$ cat config.mk
export PLATFORM = ihp-sg13g2
export DESIGN_NAME = qbus_dma_grant_flat
export DESIGN_NICKNAME = d
export VERILOG_FILES = /design/src/rtl/qbus_dma_grant_pkg.sv /design/src/rtl/qbus_dma_grant_if.sv /design/src/rtl/qbus_dma_grant_bus_sync.sv /design/src/rtl/qbus_dma_grant.sv /design/src/flat_wrapper.sv
export SDC_FILE = /design/constraint.sdc
export NUM_CORES = 1
export LEC_CHECK = 0
export BUFFER_PORTS_ARGS = -buffer_cell sg13g2_buf_2
export CAP_MARGIN = 30
export CORE_AREA = 24 24 87 90
export CTS_CLUSTER_SIZE = 7
export DETAILED_ROUTE_END_ITERATION = 8
export DIE_AREA = 0 0 111 114
export PLACE_DENSITY = 0.74
export REMOVE_ABC_BUFFERS = 1
export SLEW_MARGIN = 20
export SYNTH_ARGS = -nofsm -noshare
export SYNTH_HDL_FRONTEND = slang
export SYNTH_HIERARCHICAL = 1
export SYNTH_SLANG_ARGS = --single-unit
$ cat constraint.sdc
create_clock -name clk -period 1 [get_ports clk]
set_input_delay 0.1 -clock clk [delete_from_list [all_inputs] [get_ports clk]]
set_output_delay 0.1 -clock clk [all_outputs]
set_load 0.02 [all_outputs]
$ cat src/rtl/qbus_dma_grant_pkg.sv
// Shared types and defaults for the QBUS DMA grant handshake.
// All bus signals are active-high internal sense; the pad drivers invert them.
package qbus_dma_grant_pkg;

  typedef enum logic [2:0] {
    S_IDLE     = 3'd0,
    S_PASS     = 3'd1,
    S_REQ      = 3'd2,
    S_SACK     = 3'd3,
    S_WAIT_BUS = 3'd4,
    S_MASTER   = 3'd5,
    S_RELEASE  = 3'd6,
    S_ABORT    = 3'd7
  } state_t;

  localparam int DEF_SYNC_STAGES   = 2;
  localparam int DEF_DESKEW_CYCLES = 4;
  localparam int DEF_SACK_TIMEOUT  = 255;

endpackage

$ cat src/rtl/qbus_dma_grant_if.sv
// Device-side and bus-side signals of one QBUS DMA slot.
// master: the grant block; slave: the device/bus environment around it.
interface qbus_dma_grant_if;
  logic dev_req;
  logic dev_done;
  logic dev_master;
  logic dev_abort;
  logic bus_dmr;
  logic bus_dmgi;
  logic bus_dmgo;
  logic bus_sack;
  logic bus_bbsy_in;
  logic bus_sync_in;
  logic bus_bbsy;

  modport master (
    input  dev_req, dev_done, bus_dmgi, bus_bbsy_in, bus_sync_in,
    output dev_master, dev_abort, bus_dmr, bus_dmgo, bus_sack, bus_bbsy
  );

  modport slave (
    output dev_req, dev_done, bus_dmgi, bus_bbsy_in, bus_sync_in,
    input  dev_master, dev_abort, bus_dmr, bus_dmgo, bus_sack, bus_bbsy
  );
endinterface

$ cat src/rtl/qbus_dma_grant_bus_sync.sv
// Synchronizer for one asynchronous bus input, cleared to 0 on reset.
// Latency: STAGES cycles from input change to q.
// Backpressure: none; free-running flop chain.
module qbus_dma_grant_bus_sync #(
  parameter int STAGES = 2
) (
  input  logic clk,
  input  logic reset,
  input  logic d,
  output logic q
);

  logic [STAGES-1:0] ff;

  always_ff @(posedge clk) begin
    if (reset) ff <= '0;
    else       ff <= {ff[STAGES-2:0], d};
  end

  assign q = ff[STAGES-1];

endmodule

$ cat src/rtl/qbus_dma_grant.sv
// Per-slot QBUS DMA mastership: pass DMG downstream or take it via SACK/BBSY.
// Latency: SYNC_STAGES+1 cycles from a bus input edge to the output reaction.
// Backpressure: device holds dev_req until dev_master; no hold-off inside a tenure.
module qbus_dma_grant
  import qbus_dma_grant_pkg::*;
#(
  parameter int SYNC_STAGES   = DEF_SYNC_STAGES,
  parameter int DESKEW_CYCLES = DEF_DESKEW_CYCLES,
  parameter int SACK_TIMEOUT  = DEF_SACK_TIMEOUT
) (
  input logic             clk,
  input logic             reset,
  qbus_dma_grant_if.master bus
);

  localparam int             DW      = $clog2(DESKEW_CYCLES + 1);
  localparam logic [DW-1:0]  DSK_MAX = DW'(DESKEW_CYCLES);
  localparam logic [7:0]     TMO_MAX = 8'(SACK_TIMEOUT);

  logic dmg;
  logic bbsy_s;
  logic sync_s;

  qbus_dma_grant_bus_sync #(.STAGES(SYNC_STAGES)) u_sync_dmg (
    .clk(clk), .reset(reset), .d(bus.bus_dmgi), .q(dmg)
  );
  qbus_dma_grant_bus_sync #(.STAGES(SYNC_STAGES)) u_sync_bbsy (
    .clk(clk), .reset(reset), .d(bus.bus_bbsy_in), .q(bbsy_s)
  );
  qbus_dma_grant_bus_sync #(.STAGES(SYNC_STAGES)) u_sync_sync (
    .clk(clk), .reset(reset), .d(bus.bus_sync_in), .q(sync_s)
  );

  state_t        state, state_nxt;
  logic [DW-1:0] dsk_cnt, dsk_nxt;
  logic [7:0]    tmo_cnt, tmo_nxt;

  always_ff @(posedge clk) begin
    if (reset) begin
      state   <= S_IDLE;
      dsk_cnt <= '0;
      tmo_cnt <= '0;
    end else begin
      state   <= state_nxt;
      dsk_cnt <= dsk_nxt;
      tmo_cnt <= tmo_nxt;
    end
  end

  always_comb begin
    state_nxt = state;
    dsk_nxt   = dsk_cnt;
    tmo_nxt   = tmo_cnt;
    case (state)
      // A grant seen while idle belongs to an upstream request, so passing wins.
      S_IDLE: begin
        if (dmg)              state_nxt = S_PASS;
        else if (bus.dev_req) state_nxt = S_REQ;
      end
      S_PASS: begin
        if (!dmg) state_nxt = S_IDLE;
      end
      S_REQ: begin
        if (dmg)               state_nxt = S_SACK;
        else if (!bus.dev_req) state_nxt = S_IDLE;
      end
      S_SACK: begin
        state_nxt = S_WAIT_BUS;
        dsk_nxt   = '0;
        tmo_nxt   = '0;
      end
      S_WAIT_BUS: begin
        if (dsk_cnt == DSK_MAX)      state_nxt = S_MASTER;
        else if (tmo_cnt == TMO_MAX) state_nxt = S_ABORT;
        // Bus must be quiet for the whole deskew window; any activity restarts it.
        if (dmg || bbsy_s || sync_s) dsk_nxt = '0;
        else if (dsk_cnt != DSK_MAX) dsk_nxt = dsk_cnt + DW'(1);
        if (tmo_cnt != TMO_MAX)      tmo_nxt = tmo_cnt + 8'd1;
      end
      S_MASTER: begin
        if (bus.dev_done) state_nxt = S_RELEASE;
      end
      S_RELEASE: state_nxt = S_IDLE;
      S_ABORT:   state_nxt = S_IDLE;
      default:   state_nxt = S_IDLE;
    endcase
  end

  assign bus.bus_dmgo   = (state == S_PASS);
  assign bus.bus_dmr    = (state == S_REQ);
  assign bus.bus_sack   = (state == S_SACK) || (state == S_WAIT_BUS);
  assign bus.bus_bbsy   = (state == S_MASTER);
  assign bus.dev_master = (state == S_MASTER);
  assign bus.dev_abort  = (state == S_ABORT);

endmodule

$ cat src/flat_wrapper.sv
// flat-port wrapper written by rule: the top's interface ports become plain ports
module qbus_dma_grant_flat import qbus_dma_grant_pkg::*;
#(
  parameter int SYNC_STAGES   = DEF_SYNC_STAGES,
  parameter int DESKEW_CYCLES = DEF_DESKEW_CYCLES,
  parameter int SACK_TIMEOUT  = DEF_SACK_TIMEOUT
)
  (clk, reset, bus_dev_req, bus_dev_done, bus_bus_dmgi, bus_bus_bbsy_in, bus_bus_sync_in, bus_dev_master, bus_dev_abort, bus_bus_dmr, bus_bus_dmgo, bus_bus_sack, bus_bus_bbsy);
  qbus_dma_grant_if bus_i ();
  input logic clk;
  input logic reset;
  input wire logic [$bits(bus_i.dev_req)-1:0] bus_dev_req;
  input wire logic [$bits(bus_i.dev_done)-1:0] bus_dev_done;
  input wire logic [$bits(bus_i.bus_dmgi)-1:0] bus_bus_dmgi;
  input wire logic [$bits(bus_i.bus_bbsy_in)-1:0] bus_bus_bbsy_in;
  input wire logic [$bits(bus_i.bus_sync_in)-1:0] bus_bus_sync_in;
  output wire logic [$bits(bus_i.dev_master)-1:0] bus_dev_master;
  output wire logic [$bits(bus_i.dev_abort)-1:0] bus_dev_abort;
  output wire logic [$bits(bus_i.bus_dmr)-1:0] bus_bus_dmr;
  output wire logic [$bits(bus_i.bus_dmgo)-1:0] bus_bus_dmgo;
  output wire logic [$bits(bus_i.bus_sack)-1:0] bus_bus_sack;
  output wire logic [$bits(bus_i.bus_bbsy)-1:0] bus_bus_bbsy;
  assign bus_i.dev_req = bus_dev_req;
  assign bus_i.dev_done = bus_dev_done;
  assign bus_i.bus_dmgi = bus_bus_dmgi;
  assign bus_i.bus_bbsy_in = bus_bus_bbsy_in;
  assign bus_i.bus_sync_in = bus_bus_sync_in;
  assign bus_dev_master = bus_i.dev_master;
  assign bus_dev_abort = bus_i.dev_abort;
  assign bus_bus_dmr = bus_i.bus_dmr;
  assign bus_bus_dmgo = bus_i.bus_dmgo;
  assign bus_bus_sack = bus_i.bus_sack;
  assign bus_bus_bbsy = bus_i.bus_bbsy;
  qbus_dma_grant #(.SYNC_STAGES(SYNC_STAGES), .DESKEW_CYCLES(DESKEW_CYCLES), .SACK_TIMEOUT(SACK_TIMEOUT)) u_core (.clk(clk), .reset(reset), .bus(bus_i));
endmodule
* Word-level counts from Yosys, hierarchy flattened
Cells that the tools add are included.
Storage, ports and cells: register bits 20, output and inout bits 6, logic and storage cells 49
Operators by class: add/subtract/negate cells 2, equal/unequal tests 18, mux-type cells 14, reduce and logical (&&, ||, !) cells 9
Operators by type and width (number):
- two-way mux 3 bit | 10
- one-hot mux 3 bit (7 select lines) | 1
- one-hot mux 8 bit (2 select lines) | 1
- equality test 3 bit, second input constant | 5
- adder 8 x 1 -> 8 bit, second input constant | 1
- equality test 8 bit, second input constant | 1
- two-way mux 8 bit | 1
- inequality test 8 bit, second input constant | 1
- equality test 3 x 2 -> 1 bit, second input constant | 2
- inequality test 3 x 1 -> 1 bit, second input constant | 2
- inequality test 3 bit, second input constant | 2
- one-hot mux 3 bit (2 select lines) | 1
- AND reduction 5 bit | 1
- inequality test 2 bit, second input constant | 2
- AND reduction 2 bit | 2
- adder 3 x 1 -> 3 bit, second input constant | 1
- equality test 3 x 1 -> 1 bit, second input constant | 1
- logical NOT 3 bit | 1
- logical OR 1 bit | 3
- inequality test 3 x 2 -> 1 bit, second input constant | 1
- inequality test 2 x 1 -> 1 bit, second input constant | 1
- nonzero test 2 bit | 1
- OR reduction 2 bit | 1

* Logic depth before layout (Yosys ltp)
Gate-level depths: netlist of the first run.
depth in word-level cells 4, depth in mapped cells 6

* Cells and area by module
The synthesis of the first run kept the hierarchy.
Modules (own cells, without submodules):
- qbus_dma_grant | times used 1, cells each 110, area each 1565.8 um2
- qbus_dma_grant_bus_sync | times used 3, cells each 5, area each 123.4 um2

* Worst setup path after synthesis of the first run
OpenSTA, ideal clock, no wires.
path kind reg2reg, start point register u_core.state[1], end point register u_core.state[0], setup time 122 ps, data arrival time 952 ps, data required time 878 ps, setup slack -74 ps, stages on the path, launching flop included 6, period minus slack after synthesis 1074 ps, path through dfrbpq_1 inv_1 nor3_1 and2_1 or3_1 mux2_1
On the way: word-level cells in the longest chain between the ends 3, elaborated cells on any way between the ends 16, classes of those cells eq/ne: 12; mux: 1; reduce/logical: 3
Ends and longest elaborated chain:
- start: declaration | line qbus_dma_grant.sv:34 | state_t state, state_nxt;
- start signal: assignment | line qbus_dma_grant.sv:44 | state <= state_nxt;
- equality test 3 x 2 -> 1 bit *
- named net bus_bus_dmr | line flat_wrapper.sv:19 | output wire logic [$bits(bus_i.bus_dmr)-1:0] bus_bus_dmr;
- inequality test 3 x 2 -> 1 bit (no line)
- AND reduction 5 bit (no line)
The timed path passes the listed nets; every way through them passes the cells marked *. A chain may end at the register's enable or synchronous reset.

* Final worst setup path of the first run
start point register u_core.state[1], end point register u_core.state[0]
On the way: word-level cells in the longest chain between the ends 3, elaborated cells on any way between the ends 16, classes of those cells eq/ne: 12; mux: 1; reduce/logical: 3
Ends and longest elaborated chain:
- equality test 3 bit (tied with other cells) | line qbus_dma_grant.sv:54 | case (state)
- OR reduction 2 bit (no line) (tied with other cells)
- one-hot mux 3 bit (7 select lines) / AND reduction 5 bit (equally long branches)
Parallel ways exist; a longest one is shown, timed or not.

==> results.md, run 1 <==
- Crit Path Category: reg2reg
- Max frequency: 979.2 MHz
- Congestion Overflow GR: 0
- Cell type of the slowest stage on the worst timing path: dfrbpq_2
- Combined flip-flop and latch cell area: approximately 1000 um^2
- Post-Route Setup TNS: -0.02385 ns
- Gate count of the mapped netlist: ~130
- Antenna diode count: 0
- First-iteration detailed-routing DRC count: between 90 and 100
- Final standard cell area without fillers: 2500 um^2
- Slew Viols, Final: 0
- Maximum number of pins on one net before global-route repair: 9
- Cell count of the worst hold path: 2
- Count of filler cells inserted in the layout: 200
- Max-cap violations: 0
- Simple-gate share of the synthesized area: 0.2652
- Biggest area contributors in the synthesized netlist: dfrbpq_1, a21oi_1, o21ai_1
- Area after detailed placement: 2272 um^2
- Core box area: between 3000 and 4000 um^2
- Maximum VDD drop: 3.518 mV
- IO Count: 13
- P per Cell Area: 617.8 nW/um^2
- Sequential element share of the synthesized area: 0.5061
- TritonCTS clock tree: built
- Proportion of layout cells with a drive suffix above 1: 0.2186
- Footprint of the multi-input gates: 885.4 um^2
- Clock Tree Buf Depth: 2
- Tap cells: 0
- Crit Reg-Reg Startpoint: u_core/state[1]
- Register-to-register setup slack: -0.02 ns
- Routed wire length: about 3.5 mm
- Mean post-synth cell area: 15.49 um^2
- Residual DRC count: 0
- CP max stage delay: 0.23 ns
- Startpoint of the most critical hold path: bus_bus_dmgi
- Element type at the critical path start: flop
- Area fraction of the dominant cell type after synthesis: 0.5061
- Mux cell area share after synthesis: 0.009372
- Failing checks: setup timing
- Average wire per standard cell: 19.31 um
- Transition at the pin with the smallest max-transition slack: around 0.15 ns
- Number of cells on the worst reg-to-reg path: 6
- Most numerous cell types in the synthesized netlist: dfrbpq_1, a21oi_1, nor2_1, o21ai_1, inv_1
- Most common cell in the synthesized netlist: dfrbpq_1
- Iteration count of the initial detailed-routing pass: 4
- Count of input and output buffers: 12
- Final HPWL from detailed placement: 2.565 mm
- Minimum hold slack: just under 0.06 ns
- Reg-to-reg endpoint: u_core/state[0]
- LEAKAGE: 92.59 nW
- Global routing usage summed across all routing layers: 0.04059
- Share of the synthesized area in compound gates (AO/OA/AOI/OAI): 0.1490
- Worst rel slew slack: 0.9406
- Non-filler cells, final: 183
- Cell at the root of the clock tree: buf_2
- Clock slew at the register clock pins of the worst setup and hold paths: 0.05 ns
- Largest family of logic cells by synthesized area: simple AND/OR/NAND/NOR gates
- DR vias/cell: 5.667
- Routed Antenna Nets: 0
- Setup repair after global routing missed its margin: yes
- Worst setup EP type: flop
- Largest area contributor in the synthesized netlist: dfrbpq_1
- Final count of hold timing violations: 0
- CTS buffer count: 5
- Maximum level of the CTS H-tree: 2
- Tightest Hold Check Type: in2reg
- Post-synth top flop: dfrbpq_1
- Minimum period implied by the final worst setup slack: 1.021 ns
- Number of global-route vias before repair: around 990
- Nets: 192
- Fin worst setup slack: -0.02122 ns
- Hold buffer count at cts: 0
- Die Area: around 13000 um^2
- Signal arrival time at the worst endpoint: 1.10 ns
- Final worst path period share: 1.021
- Die height: approximately 110 um
- Yosys Warn Count: 7
- Final estimated routing congestion in global placement: 0.5196
- Endpoint, Worst Hold: u_core/u_sync_dmg/ff[0]
- Result of the run: finished with violations
- Synthesized cell area: 1936 um^2
- Number of max-fanout violations in the final report: 0
- Cell count after placement: 168
- Number of antenna violations at the first check in global routing: 0
- Final setup vio count: 2
- Placement Rows: 16
- Starting Density: 0.5091
- Yosys reg bits: 20
- Layout overhead on the synthesized area: 29.15%
- Overall die width: 111 um
- Source-to-sink clock delay at the later pin of the worst-skew pair: 0.19 ns
- Worst path required time: roughly 1.1 ns
- Fin Clk Skew: 0.001587 ns
- Crit path cell chain: nand2b_1 -> nor2_2 -> buf_2 -> and3_1 -> or3_1 -> mux2_1
- Distinct cell type count of the synthesized netlist: 25
- Worst Path Max Fanout: 7
- Total vias in the final route: 1037
- Fraction of synthesized cell area in xor and xnor cells: 0.01500
- First-pass GRT wire length: roughly 5.6 mm
- CTS sink cnt: 20
==> report_power, final <==
part,internal (W),switching [W],total [W]
registers,0.00111,0.0000220,0.00113
clock network,0.0000993,0.000154,0.000254
logic,0.0000749,0.0000834,0.000158
==> per-stage QoR <==
stage / utilization / power [W] / setup WS (ns)
4_1_cts: 0.6212 / 0.001538 / -0.01333
6_report: 0.6574 / 0.001545 / -0.02122
5_1_grt: 0.6574 / 0.001620 / -0.08515
3_3_place_gp: 0.5973 / 0.001276 / 0.01809
2_1_floorplan: - / 0.001230 / -0.07422
3_5_place_dp: 0.5973 / 0.001282 / -0.02607
==> kinds of logic after synthesis <==
group,after synthesis
compound gates,31
xor+xnor,2
buf+inv,13
flops,20
mux,1
other cells,4
simple gates,54
==> sequential cells by signal, indices dropped and copies added (netlist names) <==
name,count
u_core/u_sync_bbsy/ff,2
u_core/u_sync_dmg/ff,2
u_core/state,3
u_core/u_sync_sync/ff,2
u_core/tmo_cnt,8
u_core/dsk_cnt,3
==> cell usage in the layout (no fill, tap or decap), drive strengths merged <==
cell type and instances:
a21oi 18, a221oi 1, a22oi 1, and2 4, and3 2, and4 1
buf 45, dfrbpq 20, inv 10, mux2 1, nand2 4, nand2b 2
nand3 5, nand3b 4, nand4 4, nor2 12, nor2b 8, nor3 5
o21ai 11, or3 2, or4 1, tiehi 20, xnor2 2
==> repair_timing <==
item | CTS | global route
resized for setup | 8 | 15
setup endpoints to repair | 14 | 17
setup buffers | 3 | 7
pin swaps | 8 | 6
==> routing by layer <==
metal,share of wire,GRT usage,routed length (um)
Metal5,0,0,0
Metal4,0.067,0,235
Metal3,0.42,0.06451,1490
Metal2,0.51,0.1030,1808
==> worst max-delay path by stage <==
stage	slack, ns	to	from	depth (start not counted)
after floorplan	-0.07	u_core/state[0]	u_core/state[1]	5
after global placement	0.02	u_core/state[0]	u_core/tmo_cnt[1]	5
after detailed placement	-0.03	u_core/state[0]	u_core/tmo_cnt[1]	5
after global routing	-0.09	u_core/state[0]	u_core/tmo_cnt[1]	5
after CTS	-0.01	u_core/state[0]	u_core/tmo_cnt[0]	5
final	-0.02	u_core/state[0]	u_core/state[1]	6
==> cell type report <==
class                      instances  share of cell area
clock buffer                       5             0.01814
multi-input combinational         88              0.3541
tie                               20             0.05806
timing repair buffer              40              0.1517
sequential                        20              0.3940
inverter                          10             0.02395
==> critical path, delay by kind of cell, from the launching register on <==
family,cells,cell delay (ns)
buffers and inverters,1,0.10
and+or+nand+nor,4,0.41
muxes,1,0.16
DFF,1,0.23
Power figures use the tool's default switching activity.
==> run 2: changes to the inputs <==
--- a/config.mk
+++ b/config.mk
@@ -5,13 +5,14 @@
 export SDC_FILE = /design/constraint.sdc
 export NUM_CORES = 1
 export LEC_CHECK = 0
+export ABC_AREA = 1
 export BUFFER_PORTS_ARGS = -buffer_cell sg13g2_buf_2
 export CAP_MARGIN = 30
-export CORE_AREA = 24 24 87 90
+export CORE_MARGIN = 24
+export CORE_UTILIZATION = 51
 export CTS_CLUSTER_SIZE = 7
 export DETAILED_ROUTE_END_ITERATION = 8
-export DIE_AREA = 0 0 111 114
-export PLACE_DENSITY = 0.74
+export PLACE_DENSITY = 0.76
 export REMOVE_ABC_BUFFERS = 1
 export SLEW_MARGIN = 20
 export SYNTH_ARGS = -nofsm -noshare
==> constraint.sdc (replaced) <==
create_clock -name clk -period 0.8 [get_ports clk]
set_input_delay 0.08 -clock clk [delete_from_list [all_inputs] [get_ports clk]]
set_output_delay 0.08 -clock clk [all_outputs]
set_load 0.02 [all_outputs]
==> results.md, run 2 <==
- Maximum VDD drop: 6.723 mV
- Worst setup EP type: flop
- TritonCTS clock tree: built
- Post-route core utilization: 0.8388
- Yosys reg bits: 20
- Fin Clk Skew: 0.004429 ns
- Clock Tree Buf Depth: 2
- Sequential element share of the synthesized area: 0.4977
- Placement Rows: 15
- Post-Route Setup TNS: -5.219 ns
- Count of filler cells inserted in the layout: approximately 130
- Core box area: between 3000 and 4000 um^2
- Overall die width: about 110 um
- Residual DRC count: 0
- Total vias in the final route: 1361
- Yosys Warn Count: 7
- Most numerous cell types in the synthesized netlist: dfrbpq_1, nand3_1, a21oi_1, nand2_1, inv_1
- IO Count: 13
- Nets: 231
- Clock slew at the register clock pins of the worst setup and hold paths: about 0.06 ns
- DR vias/cell: 6.131
- Routed wire length: 5.487 mm
- Final count of hold timing violations: 0
- Layout overhead on the synthesized area: 49.59%
- LEAKAGE: between 60 and 70 nW
- Maximum number of pins on one net before global-route repair: 9
- Element type at the critical path start: flop
- Gate count of the mapped netlist: 136
- Signal arrival time at the worst endpoint: 1.23 ns
- Max-cap violations: 0
- CTS buffer count: 5
- Iteration count of the initial detailed-routing pass: 4
- Minimum hold slack: between 0.02 and 0.03 ns
- First-pass GRT wire length: ~7.4 mm
- Biggest registers after layout: u_core/tmo_cnt: 8 flops, u_core/dsk_cnt: 3 flops, u_core/state: 3 flops
- Number of antenna violations at the first check in global routing: 0
- Congestion Overflow GR: 0
- Most common cell after layout, fill and taps aside: buf_1
- Fin worst setup slack: -0.3614 ns
- Transition at the pin with the smallest max-transition slack: approximately 0.21 ns
- Most common cell in the synthesized netlist: dfrbpq_1
- P per Cell Area: 1031 nW/um^2
- Result of the run: finished with violations
- Sw Ratio: 0.2805
- Global-route layer with the greatest usage: Metal2
- Distinct cell type count of the synthesized netlist: 23
- Number of flip-flops in the largest register: 8
- Number of max-fanout violations in the final report: 0
- Pre-CTS setup slack: -0.2684 ns
- Number of global-route vias before repair: between 1000 and 1500
- Global routing usage summed across all routing layers: 0.05409
- Maximum level of the CTS H-tree: 2
- Setup repair after global routing missed its margin: yes
- Antenna diode count: 0
- Worst path required time: 0.87 ns
- Part of the total power dissipated in sequential elements: 0.490
- Non-filler cells, final: 222
- Worst rel slew slack: 0.9158
- Metal2 routing resource usage after global routing: 0.1495
- Post-synth top flop: dfrbpq_1
- Net switching power: 0.0008520 W
- Final estimated routing congestion in global placement: 0.5415
- Slew Viols, Final: 0
- Tap cells: 0
- Routed Antenna Nets: 0
- Tightest Hold Check Type: in2reg
- Power share of the clock group: 0.108
- Internal cell power: ~0.0022 W
- Source-to-sink clock delay at the later pin of the worst-skew pair: 0.19 ns
- Mean post-synth cell area: 14.48 um^2
- Minimum period implied by the final worst setup slack: approximately 1.2 ns
- Failing checks: setup timing
- Biggest area contributors in the synthesized netlist: dfrbpq_1, nand3_1, a21oi_1
- Max frequency: 861.1 MHz
- Global Route Metal4 Usage: 0
- Most flop-heavy register: u_core/tmo_cnt
- CTS sink cnt: 20
- Top library cells by usage in the layout, fill and taps aside: buf_1, buf_2, tiehi, nand3_1, dfrbpq_1
- First-iteration detailed-routing DRC count: 230
- Crit Path Category: reg2reg
- GR Metal3 Demand/Resource: 0.07569
- Footprint of the multi-input gates: between 900 and 1000 um^2
- Largest area contributor in the synthesized netlist: dfrbpq_1
- Synthesized cell area: 1969 um^2
- Cell count after placement: 200
- Final HPWL from detailed placement: between 3 and 4 mm
- Average wire per standard cell: about 25 um
- Starting Density: 0.5607
- Proportion of layout cells with a drive suffix above 1: 0.3559
- Combined flip-flop and latch cell area: 987.0 um^2
- Worst Path Max Fanout: 8
- Cell at the root of the clock tree: buf_2
- Die Area: 12130 um^2
- Count of input and output buffers: 12
- Final worst path period share: 1.452
- Final setup vio count: 20
- Comb power frac: 0.402
- Die height: 110.1 um
- Area fraction of the dominant cell type after synthesis: 0.4977
==> run 2: routing by layer <==
layer	wire [um]	share of wire
Metal2	2477	0.45
Metal5	16	0.0029
Metal4	855	0.16
Metal3	2137	0.39
==> run 2: cells by family (layout without fill, tap and decap cells) <==
family,count (synthesis),in the layout,synth area share
buffers and inverters,23,93,0.07189
AOI/OAI and AO/OA,23,23,0.1115
DFF,20,20,0.4977
other,4,20,0.01475
and+or+nand+nor,66,66,0.3042
==> run 2: final cells by class <==
class                   instances  area share
repair buffers                 68      0.2403
tie cells                      20     0.04929
inverters                      20     0.05237
flip-flops and latches         20      0.3352
clock buffers                   5     0.01540
multi-input cells              89      0.3075
==> run 2: metrics by stage <==
| stage | power (W) | area, um^2 |
|---|---|---|
| 6_report | 0.003037 | 2945 |
| 5_1_grt | 0.003152 | 2945 |
| 4_1_cts | 0.002777 | 2814 |
| 3_5_place_dp | 0.002121 | 2459 |
| 3_3_place_gp | 0.002094 | 2459 |
| 2_1_floorplan | 0.001840 | 2063 |
==> run 2: path summary, 6_finish.rpt <==
| path | from | cells after the start | slack (ns) | end |
|---|---|---|---|---|
| worst min register to register | u_core/u_sync_dmg/ff[0] | 2 | 0.26 | u_core/u_sync_dmg/ff[1] |
| worst max register to register | u_core/tmo_cnt[0] | 7 | -0.36 | u_core/tmo_cnt[1] |
| worst min-delay path | bus_bus_dmgi | 3 | 0.03 | u_core/u_sync_dmg/ff[0] |
| worst max-delay path | u_core/tmo_cnt[0] | 7 | -0.36 | u_core/tmo_cnt[1] |
==> run 2: power by group through the flow <==
stage	Clock [W]	Sequential, W	Combinational [W]
after global routing	0.000379	0.00149	0.00128
after detailed placement	0	0.00149	0.000635
after global placement	0	0.00148	0.000611
after CTS	0.000333	0.00148	0.000961
final	0.000328	0.00149	0.00122
after floorplan	0	0.00150	0.000342
==> run 2: critical path, cell delays in order (launching register included) <==
cell,delay [ns]
dfrbpq_1,0.21
nand3_1,0.14
nor3_2,0.12
nand4_1,0.15
buf_2,0.13
nand2_2,0.09
nand3_1,0.11
a21oi_1,0.09
==> run 2: what timing repair did <==
action | CTS | global route
pin swaps | 4 | 8
endpoints found under the setup margin | 20 | 20
setup buffers | 12 | 7
hold buffers | 0 | 0
gates resized for setup | 39 | 18
==> run 3: changes to the inputs <==
--- a/config.mk
+++ b/config.mk
@@ -8,11 +8,12 @@
 export ABC_AREA = 1
 export BUFFER_PORTS_ARGS = -buffer_cell sg13g2_buf_2
 export CAP_MARGIN = 30
-export CORE_MARGIN = 24
-export CORE_UTILIZATION = 51
+export CORE_AREA = 24 24 87 90
+export CTS_BUF_LIST = sg13g2_buf_4 sg13g2_buf_8
 export CTS_CLUSTER_SIZE = 7
 export DETAILED_ROUTE_END_ITERATION = 8
-export PLACE_DENSITY = 0.76
+export DIE_AREA = 0 0 111 114
+export PLACE_DENSITY = 0.75
 export REMOVE_ABC_BUFFERS = 1
 export SLEW_MARGIN = 20
 export SYNTH_ARGS = -nofsm -noshare
==> results.md, run 3 (synthesized netlist as in run 2, its figures left out) <==
- Routed Antenna Nets: 0
- Layout overhead on the synthesized area: 48.39%
- Max frequency: 962.2 MHz
- Cell at the root of the clock tree: buf_4
- Iteration count of the initial detailed-routing pass: 4
- Number of global-route vias before repair: roughly 1100
- Biggest registers after layout: u_core/tmo_cnt: 8 flops, u_core/dsk_cnt: 3 flops, u_core/state: 3 flops
- Global-route layer with the greatest usage: Metal2
- Clock slew at the register clock pins of the worst setup and hold paths: 0.04 ns
- Count of input and output buffers: 12
- Hold buffer count at cts: 0
- CTS buffer count: 5
- Clock Tree Buf Depth: 2
- Final count of hold timing violations: 0
- End of the critical path: u_core/state[1]
- Wire length the detailed router placed on Metal2: 2.479 mm
- Fin worst setup slack: -0.2393 ns
- Number of antenna violations at the first check in global routing: 0
- Residual DRC count: 0
- Congestion Overflow GR: 0
- Die height: 114 um
- Starting Density: 0.5177
- Wire length on Metal3: 1.585 mm
- Tightest Hold Check Type: in2reg
- Average wire per standard cell: 19.33 um
- Final worst path period share: 1.299
- Worst setup EP type: flop
- Crit Path Category: reg2reg
- Total power after layout: 0.002959 W
- First-pass GRT wire length: around 6.7 mm
- Worst rel slew slack: 0.9150
- Crit Reg-Reg Startpoint: u_core/tmo_cnt[0]
- Worst path required time: between 0.8 and 0.9 ns
- Top library cells by usage in the layout, fill and taps aside: buf_1, tiehi, nand3_1, dfrbpq_1, buf_2
- Metal2 routing resource usage after global routing: 0.1427
- Slew Viols, Final: 0
- Fin Clk Skew: 0.004790 ns
- Placement Rows: 16
- Failing checks: setup timing
- Signal arrival time at the worst endpoint: 1.12 ns
- Global routing usage summed across all routing layers: 0.04947
- Core box area: 3803 um^2
- Final setup vio count: 20
- Most common cell after layout, fill and taps aside: buf_1
- Transition at the pin with the smallest max-transition slack: 0.2132 ns
- Setup repair after global routing missed its margin: yes
- Critical Path Source: u_core/tmo_cnt[0]
- Proportion of layout cells with a drive suffix above 1: 0.3080
- Source-to-sink clock delay at the later pin of the worst-skew pair: 0.19 ns
- IO Count: 13
- Number of cells on the worst reg-to-reg path: 9
- Die Area: 12650 um^2
- Routed wire length: ~4.3 mm
- Overall die width: 111 um
- Tap cells: 0
- Combined flip-flop and latch cell area: between 900 and 1000 um^2
- Minimum hold slack: 0.02312 ns
- Total vias in the final route: between 1000 and 1500
- Final estimated routing congestion in global placement: about 0.47
- Global Route Metal4 Usage: 0.003471
- WL Metal4: ~270 um
- Element type at the critical path start: flop
- TritonCTS clock tree: built
- Minimum period implied by the final worst setup slack: 1.039 ns
- Nets: 233
- Post-route core utilization: 0.7681
- LEAKAGE: between 70 and 80 nW
- Maximum number of pins on one net before global-route repair: 9
- Final HPWL from detailed placement: 2.888 mm
- First-iteration detailed-routing DRC count: about 120
- Footprint of the multi-input gates: roughly 890 um^2
- CTS sink cnt: 20
- Number of max-fanout violations in the final report: 0
- Most flop-heavy register: u_core/tmo_cnt
- P per Cell Area: approximately 1000 nW/um^2
- Worst Path Max Fanout: 3
- Antenna diode count: 0
- GR Metal3 Demand/Resource: 0.06337
- Max-cap violations: 0
- Count of filler cells inserted in the layout: between 150 and 200
- Pre-CTS setup slack: -0.2222 ns
- DR vias/cell: 5.317
- Number of flip-flops in the largest register: 8
- Maximum VDD drop: 9.270 mV
- Reg-to-reg endpoint: u_core/state[1]
- Result of the run: finished with violations
- Maximum level of the CTS H-tree: 2
- Register-to-register setup slack: -0.24 ns
[run 3: how the worst min path moves through the flow]
stage,from,end,slack (ns),cells after the start
after floorplan,reset,u_core/dsk_cnt[0],0.13,1
after global placement,bus_bus_bbsy_in,u_core/u_sync_bbsy/ff[0],0.22,3
after detailed placement,bus_bus_bbsy_in,u_core/u_sync_bbsy/ff[0],0.22,3
after CTS,bus_bus_bbsy_in,u_core/u_sync_bbsy/ff[0],0.02,3
after global routing,bus_bus_bbsy_in,u_core/u_sync_bbsy/ff[0],0.006,3
final,bus_bus_bbsy_in,u_core/u_sync_bbsy/ff[0],0.02,3
[run 3: layout make-up]
cell class,count,share of cell area
clock buffer,5,0.02484
tie,20,0.04969
timing repair buffer,70,0.2342
inverter,20,0.04845
sequential,20,0.3373
multi-input combinational,89,0.3056
[run 3: power breakdown]
| group | switching, W | total (W) | internal (W) |
|---|---|---|---|
| logic | 0.000511 | 0.00103 | 0.000519 |
| registers | 0.0000266 | 0.00148 | 0.00145 |
| clock network | 0.000221 | 0.000450 | 0.000230 |
| total | 0.000758 | 0.00296 | 0.00220 |
[run 3: critical path: stages (launching register included)]
cell and delay (ns):
dfrbpq_1 0.19, nand3_1 0.12, nor3_2 0.10, nand4_1 0.12, buf_2 0.11, nand2_2 0.05, buf_1 0.08, nand3_1 0.07
nand2_1 0.05, nor2b_1 0.03
[run 3: per-layer routing]
metal	part of all wire	vias up
Metal1	-	619
Metal5	0	-
Metal3	0.37	56
Metal2	0.57	516
Metal4	0.061	0
[run 3: repair_timing]
action                                  in CTS  in global routing
gates resized for setup                     35                 13
gates cloned                                 0                  0
pin swaps                                   12                 11
endpoints found under the setup margin      20                 20
setup buffers                               15                  9
[run 3: through the flow]
step	cell area, um^2	std cells	setup TNS, ns
2_1_floorplan	2063	149	-3.450
3_3_place_gp	2455	200	-1.800
3_5_place_dp	2455	200	-2.541
4_1_cts	2834	220	-3.414
5_1_grt	2921	224	-5.326
6_report	2921	224	-4.034
